**config.mk**
```make
export PLATFORM = asap7
export DESIGN_NAME = lcd_cmd_seq
export DESIGN_NICKNAME = d
export VERILOG_FILES = /design/src/rtl/lcd_cmd_seq.sv
export SDC_FILE = /design/constraint.sdc
export NUM_CORES = 1
export LEC_CHECK = 0
export BUFFER_PORTS_ARGS = -buffer_cell BUFx2_ASAP7_75t_R
export CAP_MARGIN = 20
export CORE_ASPECT_RATIO = 0.6
export CORE_MARGIN = 3
export CORE_UTILIZATION = 25
export CORNER = BC
export DETAILED_ROUTE_END_ITERATION = 12
export GPL_ROUTABILITY_DRIVEN = 0
export SKIP_LAST_GASP = 1
export SLEW_MARGIN = 10
export SYNTH_ARGS = -nofsm -noshare
export SYNTH_HDL_FRONTEND = slang
export SYNTH_SLANG_ARGS = --single-unit
```
**constraint.sdc**
```tcl
# times in ps, capacitances in fF
create_clock -name clk -period 205 [get_ports clk]
set_input_delay 10.25 -clock clk [delete_from_list [all_inputs] [get_ports clk]]
set_output_delay 10.25 -clock clk [all_outputs]
set_load 3 [all_outputs]
```
**src/rtl/lcd_cmd_seq.sv**
```systemverilog
`default_nettype none
// ============================================================================
//  Module   : lcd_cmd_seq
//  Purpose  : Upstream command sequencer for the 8x8 LCD image controller.
//             It fetches a command script from a synchronous ROM and issues
//             one 4-bit command at a time. Before each issue it waits for
//             busy to go low, then tracks the busy acknowledge and the
//             command's completion.
//  Options  : LCD_CMD_SEQ_WATCHDOG_EN - abort the run if busy stays high in
//             WAIT_DONE for DONE_TO cycles.
//  Revision : 1.0 - initial release
// ============================================================================
module lcd_cmd_seq #(
    parameter int ADDR_W  = 6,
    parameter int ACK_TO  = 8,     // must be >= 2
    parameter int DONE_TO = 1024
) (
    input  logic              clk,
    input  logic              reset,
    input  logic              start,
    output logic              cq_rd,
    output logic [ADDR_W-1:0] cq_addr,
    input  logic [4:0]        cq_data,
    output logic [3:0]        cmd,
    output logic              cmd_valid,
    input  logic              busy,
    output logic [ADDR_W:0]   issued_cnt,
    output logic              seq_busy,
    output logic              seq_done,
    output logic              bad_cmd,
    output logic              err
);

    localparam logic [2:0] c_S_IDLE       = 3'd0;
    localparam logic [2:0] c_S_FETCH      = 3'd1;
    localparam logic [2:0] c_S_LATCH      = 3'd2;
    localparam logic [2:0] c_S_WAIT_READY = 3'd3;
    localparam logic [2:0] c_S_ISSUE      = 3'd4;
    localparam logic [2:0] c_S_WAIT_ACK   = 3'd5;
    localparam logic [2:0] c_S_WAIT_DONE  = 3'd6;
    localparam logic [2:0] c_S_FINISH     = 3'd7;

    localparam int c_ACK_W = $clog2(ACK_TO + 1);

    logic [2:0]        r_state;
    logic [2:0]        w_next;
    logic [ADDR_W-1:0] r_ptr;
    logic [3:0]        r_code;
    logic [3:0]        r_cmd;
    logic              r_cmd_valid;
    logic [ADDR_W:0]   r_issued;
    logic              r_seq_busy;
    logic              r_seq_done;
    logic              r_bad;
    logic              r_err;
    logic [c_ACK_W-1:0] r_ack_cnt;

    logic w_start_run;
    logic w_ptr_inc;
    logic w_set_bad;
    logic w_set_err;
    logic w_last;
    logic w_ack_hit;

    // The last ROM entry ends the run instead of wrapping back to address 0.
    assign w_last = (r_ptr == {ADDR_W{1'b1}});

    // WAIT_ACK cycle k after the strobe holds count k-1; firing at ACK_TO-2
    // makes err visible exactly ACK_TO cycles after the strobe cycle.
    assign w_ack_hit = (r_ack_cnt == c_ACK_W'(ACK_TO - 2));

`ifdef LCD_CMD_SEQ_WATCHDOG_EN
    localparam int c_WD_W = $clog2(DONE_TO + 1);

    logic [c_WD_W-1:0] r_wd_cnt;
    logic              w_wd_hit;

    assign w_wd_hit = (r_wd_cnt == c_WD_W'(DONE_TO - 1));

    // Watchdog counts WAIT_DONE cycles; it is zero on every entry.
    always_ff @(posedge clk) begin
        if (reset || (r_state != c_S_WAIT_DONE)) begin
            r_wd_cnt <= '0;
        end else begin
            r_wd_cnt <= r_wd_cnt + 1'b1;
        end
    end
`endif

    // State register.
    always_ff @(posedge clk) begin
        if (reset) begin
            r_state <= c_S_IDLE;
        end else begin
            r_state <= w_next;
        end
    end

    // Next-state logic and per-cycle control strobes.
    always_comb begin
        w_next      = r_state;
        w_start_run = 1'b0;
        w_ptr_inc   = 1'b0;
        w_set_bad   = 1'b0;
        w_set_err   = 1'b0;
        case (r_state)
            c_S_IDLE, c_S_FINISH: begin
                if (start) begin
                    w_start_run = 1'b1;
                    w_next      = c_S_FETCH;
                end
            end
            c_S_FETCH: begin
                w_next = c_S_LATCH;
            end
            c_S_LATCH: begin
                if (cq_data[4]) begin
                    w_next = c_S_FINISH;
                end else if (cq_data[3:2] == 2'b11) begin
                    w_set_bad = 1'b1;
                    w_ptr_inc = 1'b1;
                    w_next    = w_last ? c_S_FINISH : c_S_FETCH;
                end else if (busy) begin
                    w_next = c_S_WAIT_READY;
                end else begin
                    // Controller already idle: no extra WAIT_READY cycle.
                    w_next = c_S_ISSUE;
                end
            end
            c_S_WAIT_READY: begin
                if (!busy) begin
                    w_next = c_S_ISSUE;
                end
            end
            c_S_ISSUE: begin
                w_next = c_S_WAIT_ACK;
            end
            c_S_WAIT_ACK: begin
                if (busy) begin
                    w_next = c_S_WAIT_DONE;
                end else if (w_ack_hit) begin
                    w_set_err = 1'b1;
                    w_ptr_inc = 1'b1;
                    w_next    = w_last ? c_S_FINISH : c_S_FETCH;
                end
            end
            c_S_WAIT_DONE: begin
`ifdef LCD_CMD_SEQ_WATCHDOG_EN
                if (busy && w_wd_hit) begin
                    w_set_err = 1'b1;
                    w_next    = c_S_FINISH;
                end else
`endif
                if (!busy) begin
                    w_ptr_inc = 1'b1;
                    w_next    = w_last ? c_S_FINISH : c_S_FETCH;
                end
            end
            default: begin
                w_next = c_S_IDLE;
            end
        endcase
    end

    // Script pointer: restart at 0, advance after each entry, never wrap.
    always_ff @(posedge clk) begin
        if (reset || w_start_run) begin
            r_ptr <= '0;
        end else if (w_ptr_inc && !w_last) begin
            r_ptr <= r_ptr + 1'b1;
        end
    end

    // Capture the ROM word's code in LATCH for use from WAIT_READY.
    always_ff @(posedge clk) begin
        if (reset) begin
            r_code <= '0;
        end else if (r_state == c_S_LATCH) begin
            r_code <= cq_data[3:0];
        end
    end

    // Command strobe is high during the ISSUE cycle; cmd holds afterwards.
    always_ff @(posedge clk) begin
        if (reset) begin
            r_cmd       <= '0;
            r_cmd_valid <= 1'b0;
        end else begin
            r_cmd_valid <= (w_next == c_S_ISSUE);
            if (w_next == c_S_ISSUE) begin
                r_cmd <= (r_state == c_S_LATCH) ? cq_data[3:0] : r_code;
            end
        end
    end

    // Acknowledge timer: cleared in ISSUE, counts each WAIT_ACK cycle.
    always_ff @(posedge clk) begin
        if (reset || (r_state == c_S_ISSUE)) begin
            r_ack_cnt <= '0;
        end else if (r_state == c_S_WAIT_ACK) begin
            r_ack_cnt <= r_ack_cnt + 1'b1;
        end
    end

    // Issued-command counter, saturating.
    always_ff @(posedge clk) begin
        if (reset || w_start_run) begin
            r_issued <= '0;
        end else if ((r_state == c_S_ISSUE) && (r_issued != {(ADDR_W+1){1'b1}})) begin
            r_issued <= r_issued + 1'b1;
        end
    end

    // Run status and sticky error flags.
    always_ff @(posedge clk) begin
        if (reset) begin
            r_seq_busy <= 1'b0;
            r_seq_done <= 1'b0;
            r_bad      <= 1'b0;
            r_err      <= 1'b0;
        end else if (w_start_run) begin
            r_seq_busy <= 1'b1;
            r_seq_done <= 1'b0;
            r_bad      <= 1'b0;
            r_err      <= 1'b0;
        end else begin
            if (w_next == c_S_FINISH) begin
                r_seq_busy <= 1'b0;
                r_seq_done <= 1'b1;
            end
            if (w_set_bad) begin
                r_bad <= 1'b1;
            end
            if (w_set_err) begin
                r_err <= 1'b1;
            end
        end
    end

    assign cq_rd      = (r_state == c_S_FETCH);
    assign cq_addr    = r_ptr;
    assign cmd        = r_cmd;
    assign cmd_valid  = r_cmd_valid;
    assign issued_cnt = r_issued;
    assign seq_busy   = r_seq_busy;
    assign seq_done   = r_seq_done;
    assign bad_cmd    = r_bad;
    assign err        = r_err;

endmodule
`default_nettype wire
```
==> results of run 1 <==
[routing by layer]
layer	up-vias	wire, um	global-route usage (%)
M1	795	-	-
M2	1025	285	6.97
M3	120	216	3.86
M4	26	59	1.55
M5	0	17	0.823
M6	0	0	0
M7	-	0	0
[how the worst min path moves through the flow]
stage,to,cells after the start,slack [ps]
6_report,r_code[0],3,2
5_1_grt,r_code[1],3,1
4_1_cts,r_state[0],3,1
3_5_place_dp,r_state[0],2,34
3_3_place_gp,r_code[0],2,35
2_1_floorplan,bad_cmd,2,28
[cell usage after synthesis, drive strengths merged]
library cell | count | area [sq um]
OR4 | 3 | 0.306
OR5 | 3 | 0.350
BUF | 12 | 0.948
DFFHQN | 33 | 9.62
XNOR2 | 4 | 0.656
AND3 | 17 | 1.49
AOI221 | 1 | 0.204
OA211 | 8 | 0.933
XOR2 | 1 | 0.160
OR3 | 13 | 1.14
AND2 | 8 | 0.700
NOR3 | 1 | 0.160
NAND2 | 17 | 1.49
OR2 | 7 | 0.612
AO21 | 11 | 0.962
AO221 | 5 | 0.729
OAI21 | 5 | 0.583
NOR2 | 13 | 1.14
AND4 | 2 | 0.219
AOI21 | 7 | 0.816
INV | 32 | 1.41
OA22 | 1 | 0.146
OA21 | 3 | 0.306
[flip-flops by register name, indices dropped and copies added, names as in the netlist]
register	count
bad_cmd	1
cmd	4
cmd_valid	1
cq_addr	6
err	1
issued_cnt	7
r_ack_cnt	4
r_code	4
r_state	3
seq_busy	1
seq_done	1
[layout make-up]
cell class                      instances  area, sq um
Sequential cell                        33         9.62
Multi-Input combinational cell        130         13.1
Timing Repair Buffer                   60         4.78
Tap cell                               54         1.57
Clock buffer                            7        0.700
Inverter                               32         1.41
Fill cell                             479         62.5
[logic make-up (layout without fill, tap and decap cells)]
| kind of cell | Yosys count | in the layout | synth area share [%] |
|---|---|---|---|
| simple gates | 84 | 84 | 30.3 |
| compound gates | 41 | 41 | 18.7 |
| flops | 33 | 33 | 38.4 |
| xor+xnor | 5 | 5 | 3.26 |
| buf+inv | 44 | 99 | 9.42 |
[power by group]
group,internal [mW],switching [mW],leakage (nW),total (mW)
Combinational,0.172,0.189,14.5,0.362
Clock,0.0763,0.0802,0.511,0.157
Sequential,0.300,0.0221,5.42,0.322
Total,0.548,0.292,20.4,0.840
[cell usage in the layout (no fill, tap or decap), drive strengths merged]
cell / count
AND2: 8
AND3: 17
AND4: 2
AO21: 11
AO221: 5
AOI21: 7
AOI221: 1
BUF: 67
DFFHQN: 33
INV: 32
NAND2: 17
NOR2: 13
NOR3: 1
OA21: 3
OA211: 8
OA22: 1
OAI21: 5
OR2: 7
OR3: 13
OR4: 3
OR5: 3
XNOR2: 4
XOR2: 1
[critical path, cell delays in order, from the launching register on]
cell and delay [ps]:
DFFHQNx1 42, OR5x1 45, OR2x2 23, AO221x1 24, AND4x2 15, OR3x1 23
OA211x2 27
[metrics by stage]
stage,hold slack [ps],power [mW],setup TNS (ps)
floorplan,27.8,0.613,0
global route,1.33,0.873,0
CTS,1.40,0.840,0
global placement,34.6,0.687,0
finish,2.46,0.840,0
detailed placement,34.3,0.687,-1.67
[timing repair]
| action | CTS | global route |
|---|---|---|
| hold buffers | 5 | 0 |
| setup buffers | 0 | 1 |
| hold endpoints to repair | 10 | 0 |
| gates resized for setup | 0 | 3 |
| setup endpoints to repair | 0 | 6 |
==> reports/metrics.csv, run 1 <==
stage,metric,value,unit
setup_path,Crit Path Class,flip-flop to flip-flop,
outcome,run status,"finished, final reports clean",
clocking,Clock Latency Late Sink,41,ps
placed_design,pre-CTS setup slack,-1.67,ps
die,Initial Utilization,26.8,%
clocking,CTS buffer count,5,
die,CORE AREA,93.7,sq um
timing,Final Hold Vio Count,0,
layout,antenna cells,0,
yosys,Synth Instances,207,
placed_design,Inst Count DP,303,
die,Die Footprint,260,sq um
clocking,Clock Root Buffer,BUFx4,
routing,Via Count,1966,
setup_path,CP Launch Type,flip-flop,
flow_run,Max-cap violations,0,
power,Peak VDD IR,5.73,mV
layout,share of layout cells above drive strength 1,39.3,%
placed_design,dpl hpwl,477,um
yosys,Syn Std Cell Area,25.1,sq um
routing,final WL,577,um
routing,DR iter-0 viols,53,
setup_path,R2R cell count,6,
yosys,distinct cell type count after synthesis,28,
power,Power Density,26900,nW/um^2
layout,area grow syn2layout,24.5,%
timing,Tcrit/Tclk final,97.7,%
worst_hold_path,worst min-delay path startpoint,cq_data[0],
yosys,synthesis-stage register bit count,33,
grt,vias in the first global route,1719,
routing,drt via density,6.22,
layout,Layout Nets,271,
setup_path,Max Fanout on Critical Path,5,
routing,Routed wire per std cell,1.83,um
die,num ports,32,
setup_path,Critical R2R Launch,cq_addr[1],
layout,fin util,33.3,%
clocking,number of clock sinks,33,
die,Rows,27,
setup_path,flop2flop setup slack,5,ps
yosys,Syn. warnings,1,
yosys,Avg Inst Size Synth,0.121,sq um
timing,Tmin final,200,ps
clocking,clk slew on worst S/H paths,15,ps
clocking,CTS Buffer Depth,2,
timing,Least-Margin Pin Slew,44.4,ps
timing,"Slew Viols, Final",0,
setup_path,Setup crit end,seq_busy,
placed_design,Port-buffer cells,31,
setup_path,worst path required time,246,ps
routing,DRC violations left,0,
worst_hold_path,Min-Delay Path Class,input port to flip-flop,
setup_path,reg2reg end,seq_busy,
timing,RSZ-0062 raised after global routing,no,
setup_path,critical path capture point type,flip-flop,
die,die height,13.8,um
routing,1st-pass router iterations,4,
layout,final instance area,31.2,sq um
setup_path,WP data arrival,242,ps
placed_design,Post-DP Area,30.0,sq um
yosys,"Seq/Total Area, Yosys",38.4,%
layout,Finished Layout Cells,316,
die,Die Span X,18.9,um
grt,first-pass GRT wire length,890,um
timing,final setup margin,4.63,ps
power,Lkg Pwr,20.4,nW
timing,Max-slew headroom,86.1,%
grt,largest net degree at the start of global routing,11,
setup_path,Setup crit start,cq_addr[1],
yosys,Syn Nets,216,
clocking,H-tree lvl count,2,
timing,Max Fclk,4990,MHz
clocking,CTS tree,built,
timing,clk_skew,2.08,ps
routing,Detail Route Antenna Nets,0,
grt,grt total ovfl,0,
grt,All-Layer GR Usage,2.68,%
timing,final setup violation count,0,
Note: power is estimated with default switching activity, not from simulation.
==> run 2: changes to the inputs <==
==> constraint.sdc (replaced) <==
# times in ps, capacitances in fF
create_clock -name clk -period 210 [get_ports clk]
set_input_delay 10.5 -clock clk [delete_from_list [all_inputs] [get_ports clk]]
set_output_delay 10.5 -clock clk [all_outputs]
set_load 3 [all_outputs]
==> run 2 against run 1 <==
Critical path depth unchanged. Flip-flop and latch count unchanged. Cell area decreased by 0.93%. Fmax decreased by 1.7%. Worst hold slack got worse by 0.55 ps. Power increased by 2.1%. Register-to-register slack improved by 2 ps. Combinational power decreased by 9.7%. Clock power increased by 38%.
==> reports/metrics.csv, run 2 (synthesis gave the netlist of run 1 again) <==
stage,metric,value,unit,change
setup_path,CP Launch Type,flip-flop,,
setup_path,R2R cell count,6,,unchanged
power,combinational share of power,38.2,%,-4.9 points
grt,first-pass GRT wire length,880,um,-1.1%
timing,Max Fclk,4910,MHz,-1.7%
power,switching power,0.285,mW,-2.3%
setup_path,Max Fanout on Critical Path,5,,unchanged
worst_hold_path,worst min-delay path startpoint,reset,,
routing,DR iter-0 viols,30,,-43%
setup_path,Setup crit start,cq_addr[0],,
timing,RSZ-0062 raised after global routing,no,,
layout,Layout Nets,264,,-2.6%
timing,"Slew Viols, Final",0,,unchanged
power,Clock power frac,25.3,%,+6.7 points
setup_path,worst path required time,251,ps,+5 ps
worst_hold_path,Min-Delay Path Class,input port to flip-flop,,
clocking,clk slew on worst S/H paths,17,ps,+2 ps
grt,vias in the first global route,1737,,+1.0%
setup_path,critical path capture point type,flip-flop,,
die,Rows,27,,unchanged
setup_path,CP max-delay cell,OR5x1,,
setup_path,Crit Path Class,flip-flop to flip-flop,,
layout,max reg flops,7,,unchanged
routing,1st-pass router iterations,4,,unchanged
setup_path,Critical R2R Launch,cq_addr[0],,
power,Power Density,27700,nW/um^2,+3.1%
placed_design,pre-CTS setup slack,2.99,ps,+4.66 ps
layout,most frequent cells in the layout,"37 x BUFx2, 33 x DFFHQNx1, 31 x INVx1",,
die,die height,13.8,um,unchanged
power,register share of total power,36.6,%,-1.7 points
timing,setup TNS,0,ps,unchanged
layout,area grow syn2layout,23.4,%,
power,Sw Ratio,33.2,%,-1.5 points
grt,All-Layer GR Usage,2.66,%,-0.023 points
setup_path,reg2reg end,seq_busy,,
clocking,post-CTS setup buffer count,0,,unchanged
die,num ports,32,,unchanged
timing,Tmin final,204,ps,+3.39 ps
flow_run,Max-cap violations,0,,unchanged
routing,Detail Route Antenna Nets,0,,unchanged
layout,area taken by multi-input logic gates,13.1,sq um,-0.22%
die,CORE AREA,93.7,sq um,unchanged
clocking,H-tree lvl count,2,,unchanged
setup_path,"critical path, cell by cell",OR5x1 -> OR2x2 -> AO221x1 -> AND4x2 -> OR3x1 -> OA211x2,,
timing,Tcrit/Tclk final,97.0,%,-0.71 points
setup_path,WP data arrival,245,ps,+3 ps
routing,final WL,569,um,-1.4%
routing,drt via density,6.13,,-1.5%
clocking,CTS Buffer Depth,2,,unchanged
power,Peak VDD IR,4.88,mV,-15%
worst_hold_path,Hold Path End,r_state[0],,
die,Initial Utilization,26.8,%,unchanged
grt,largest net degree at the start of global routing,11,,unchanged
setup_path,flop2flop setup slack,6,ps,+2 ps
clocking,CTS buffer count,5,,unchanged
placed_design,Port-buffer cells,31,,unchanged
timing,clk_skew,3.22,ps,+1.14 ps
power,Pint,0.573,mW,+4.4%
layout,Reg area,9.62,sq um,unchanged
layout,share of layout cells above drive strength 1,36.9,%,-2.5 points
setup_path,critical path's largest stage delay,46,ps,about the same
clocking,CTS tree,built,,
timing,final setup margin,6.24,ps,+1.61 ps
clocking,Clock Latency Late Sink,42,ps,about the same
timing,Fin Hold WS,1.91,ps,-0.553 ps
layout,antenna cells,0,,unchanged
power,Lkg Pwr,19.8,nW,-3.1%
die,Die Span X,18.9,um,unchanged
timing,Max-slew headroom,87.0,%,+0.84 points
clocking,Clock Root Buffer,BUFx4,,
routing,Via Count,1893,,-3.7%
routing,Routed wire per std cell,1.84,um,+0.85%
timing,Final Hold Vio Count,0,,unchanged
layout,"leading cell type in the layout, fill and taps excluded",BUFx2,,
placed_design,Inst Count DP,296,,-2.3%
layout,Filler cells,429,,-10%
timing,final setup violation count,0,,unchanged
die,Die Footprint,260,sq um,unchanged
worst_hold_path,hold depth,3,,unchanged
layout,Finished Layout Cells,309,,-2.2%
timing,Least-Margin Pin Slew,41.7,ps,-2.68 ps
clocking,number of clock sinks,33,,unchanged
outcome,run status,"finished, final reports clean",,
grt,grt total ovfl,0,,unchanged
power,total power draw,0.858,mW,+2.1%
routing,DRC violations left,0,,unchanged
placed_design,dpl hpwl,465,um,-2.6%
[run 2: changes by cell type in the layout (fill, tap and decap cells not counted), sizes merged]
cell,before,now
BUF,67,60
[run 2: critical path, delay by kind of cell, from the launching register on]
| kind | cells | cell delay (ps) |
|---|---|---|
| and+or+nand+nor | 4 | 109 |
| DFF | 1 | 42 |
| AOI/OAI and AO/OA | 2 | 51 |
[run 2: what timing repair did]
action,CTS,global route
gates resized for setup,0,1
endpoints found under the hold margin,10,1
hold buffers,5,1
setup endpoints to repair,0,1
[run 2: layout make-up]
class	instances	area share, %
timing repair buffer	53	13.4
multi-input combinational	130	42.4
sequential	33	31.1
tap	54	5.09
inverter	32	4.57
clock buffer	7	3.44
[run 2: metrics by stage]
stage / area (sq um) / util, %
global route: 30.9 / 33.0
global placement: 29.4 / 31.4
finish: 30.9 / 33.0
detailed placement: 29.4 / 31.4
floorplan: 25.1 / -
CTS: 30.9 / 32.9
[run 2: per-layer routing]
metal / up-vias / global-route usage [%] / wire length, um
M7: - / 0 / 0
M6: 0 / 0 / 0
M5: 0 / 0.777 / 11
M4: 24 / 1.61 / 54
M3: 108 / 4.03 / 225
M2: 980 / 6.65 / 276
M1: 781 / - / -
[run 2: power groups by stage]
stage,registers (mW),logic [mW],clock network (mW)
2_1_floorplan,0.315,0.283,0
3_3_place_gp,0.323,0.325,0
3_5_place_dp,0.323,0.325,0
4_1_cts,0.314,0.329,0.218
5_1_grt,0.316,0.348,0.225
6_report,0.314,0.327,0.217
[run 2: worst max-delay path by stage]
stage                     to  slack, ps
floorplan           seq_busy          6
global placement    seq_busy          6
detailed placement  seq_busy          3
CTS                   cmd[3]          7
global route        seq_busy          1
finish              seq_busy          6
==> run 3: changes to the inputs <==
--- a/config.mk
+++ b/config.mk
@@ -13,6 +13,8 @@
 export CORNER = BC
 export DETAILED_ROUTE_END_ITERATION = 12
 export GPL_ROUTABILITY_DRIVEN = 0
+export HOLD_SLACK_MARGIN = 12.0
+export SETUP_SLACK_MARGIN = 20.0
 export SKIP_LAST_GASP = 1
 export SLEW_MARGIN = 10
 export SYNTH_ARGS = -nofsm -noshare
==> run 3 against run 2 <==
Routed wire length up 1.9%. Sequential power hardly changed. Die area stayed put. Combinational power up 11%. Flip-flop and latch count stayed put. Worst hold slack improved by 12 ps. Power increased by 4.5%. Critical path type unchanged. Highest routed layer unchanged.
==> reports/metrics.csv, run 3 (synthesis gave the netlist of run 1 again) <==
stage,metric,value,unit,change
setup_path,Setup crit start,cq_addr[2],,
routing,DRC violations left,0,,unchanged
clocking,CTS buffer count,5,,unchanged
power,Lkg Pwr,21.6,nW,+8.9%
layout,max reg flops,7,,unchanged
routing,Routed wire per std cell,1.78,um,-3.1%
layout,antenna cells,0,,unchanged
clocking,Clock Latency Late Sink,42,ps,about the same
routing,Detail Route Antenna Nets,0,,unchanged
die,num ports,32,,unchanged
timing,clk_skew,3.25,ps,+0.0230 ps
grt,grt total ovfl,0,,unchanged
placed_design,Inst Count DP,293,,-1.0%
timing,Final Hold Vio Count,0,,unchanged
timing,RSZ-0062 raised after global routing,yes,,
die,Die Span X,18.9,um,unchanged
setup_path,Crit Path Class,flip-flop to flip-flop,,
clocking,H-tree lvl count,2,,unchanged
setup_path,Max Fanout on Critical Path,5,,unchanged
setup_path,Critical R2R Launch,cq_addr[2],,
clocking,number of clock sinks,33,,unchanged
setup_path,CP Launch Type,flip-flop,,
grt,largest net degree at the start of global routing,12,,+1
timing,Max Fclk,4880,MHz,-0.52%
timing,"Slew Viols, Final",0,,unchanged
power,Peak VDD IR,5.96,mV,+22%
setup_path,critical path capture point type,flip-flop,,
timing,Max-slew headroom,86.8,%,-0.18 points
worst_hold_path,Min-Delay Path Class,input port to flip-flop,,
timing,Tcrit/Tclk final,97.5,%,+0.51 points
layout,"leading cell type in the layout, fill and taps excluded",BUFx2,,
layout,most frequent cells in the layout,"45 x BUFx2, 32 x DFFHQNx1, 30 x INVx1",,
routing,DR iter-0 viols,64,,+110%
setup_path,Setup crit end,seq_busy,,
power,Power Density,27700,nW/um^2,-0.16%
timing,final setup violation count,0,,unchanged
grt,first-pass GRT wire length,876,um,-0.45%
setup_path,flop2flop setup slack,5,ps,about the same
clocking,CTS Buffer Depth,2,,unchanged
grt,vias in the first global route,1745,,+0.46%
setup_path,reg2reg end,seq_busy,,
worst_hold_path,hold depth,4,,+1
layout,share of layout cells above drive strength 1,44.3,%,+7.4 points
die,CORE AREA,93.7,sq um,unchanged
layout,Layout Nets,280,,+6.1%
setup_path,R2R cell count,6,,unchanged
routing,drt via density,6.15,,+0.35%
setup_path,worst path required time,250,ps,about the same
setup_path,WP data arrival,245,ps,about the same
timing,setup TNS,0,ps,unchanged
placed_design,dpl hpwl,466,um,about the same
clocking,CTS tree,built,,
clocking,Clock Root Buffer,BUFx4,,
placed_design,Port-buffer cells,31,,unchanged
flow_run,Max-cap violations,0,,unchanged
routing,1st-pass router iterations,4,,unchanged
clocking,clk slew on worst S/H paths,17,ps,about the same
timing,Tmin final,205,ps,+1.07 ps
routing,final WL,580,um,+1.9%
die,Die Footprint,260,sq um,unchanged
layout,Finished Layout Cells,325,,+5.2%
timing,Least-Margin Pin Slew,42.3,ps,+0.588 ps
die,Initial Utilization,26.8,%,unchanged
grt,All-Layer GR Usage,2.66,%,about the same
die,die height,13.8,um,unchanged
routing,Via Count,1998,,+5.5%
layout,area grow syn2layout,29.2,%,
outcome,run status,"finished, final reports clean",,
die,Rows,27,,unchanged
==> run 3: cell count changes in the layout (fill, tap and decap cells not counted), sizes merged <==
cell  change
BUF      +16
==> run 3: worst min path at each step <==
stage / endpoint / start / slack [ps]
floorplan: bad_cmd / cq_data[4] / 23
global placement: r_code[1] / cq_data[1] / 35
detailed placement: r_code[1] / cq_data[1] / 35
CTS: r_code[1] / cq_data[1] / 13
global route: r_code[1] / cq_data[1] / 12
finish: r_code[1] / cq_data[1] / 14
==> run 3: worst max-delay path: stages, from the launching register on <==
cell and delay, ps:
DFFHQNx1 45, OR5x1 45, OR2x2 22, AO221x1 25
AND4x2 15, OR3x1 23, OA211x2 27
==> run 3: cell type report <==
type / count / area [sq um]
Tap cell: 54 / 1.57
Sequential cell: 33 / 9.64
Fill cell: 472 / 61.3
Inverter: 32 / 1.43
Multi-Input combinational cell: 130 / 13.3
Timing Repair Buffer: 69 / 5.38
Clock buffer: 7 / 1.06
==> run 3: report_power, final <==
group          total [mW]  switching, mW  internal, mW
Combinational       0.364          0.189         0.175
Clock               0.215         0.0837         0.132
Sequential          0.317         0.0240         0.293
==> run 3: what timing repair did <==
| item | CTS | global route |
|---|---|---|
| setup buffers | 7 | 4 |
| cloned | 0 | 0 |
| pin swaps | 11 | 10 |
| hold buffers | 14 | 0 |
| endpoints found under the hold margin | 16 | 0 |
| resized for setup | 3 | 3 |
| setup endpoints to repair | 13 | 16 |
==> run 3: routing by layer <==
| layer | part of all wire, % | vias up | routed length (um) | global-route usage, % |
|---|---|---|---|---|
| M4 | 8.1 | 23 | 47 | 1.56 |
| M2 | 51 | 1054 | 296 | 6.92 |
| M5 | 2.9 | 0 | 17 | 0.914 |
| M3 | 38 | 108 | 218 | 3.73 |
| M6 | 0 | 0 | 0 | 0 |
| M1 | - | 813 | - | - |
| M7 | 0 | - | 0 | 0 |
==> run 3: metrics by stage <==
stage	setup slack, ps	hold WS, ps	total power [mW]	area [sq um]	util [%]
final	5.17	13.6	0.897	32.4	34.6
after global routing	1.41	12.0	0.927	32.4	34.6
after CTS	8.09	12.7	0.896	32.0	34.1
after detailed placement	1.66	34.7	0.649	29.2	31.2
after global placement	1.32	34.6	0.649	29.2	31.2
after floorplan	6.97	23.0	0.609	25.2	-
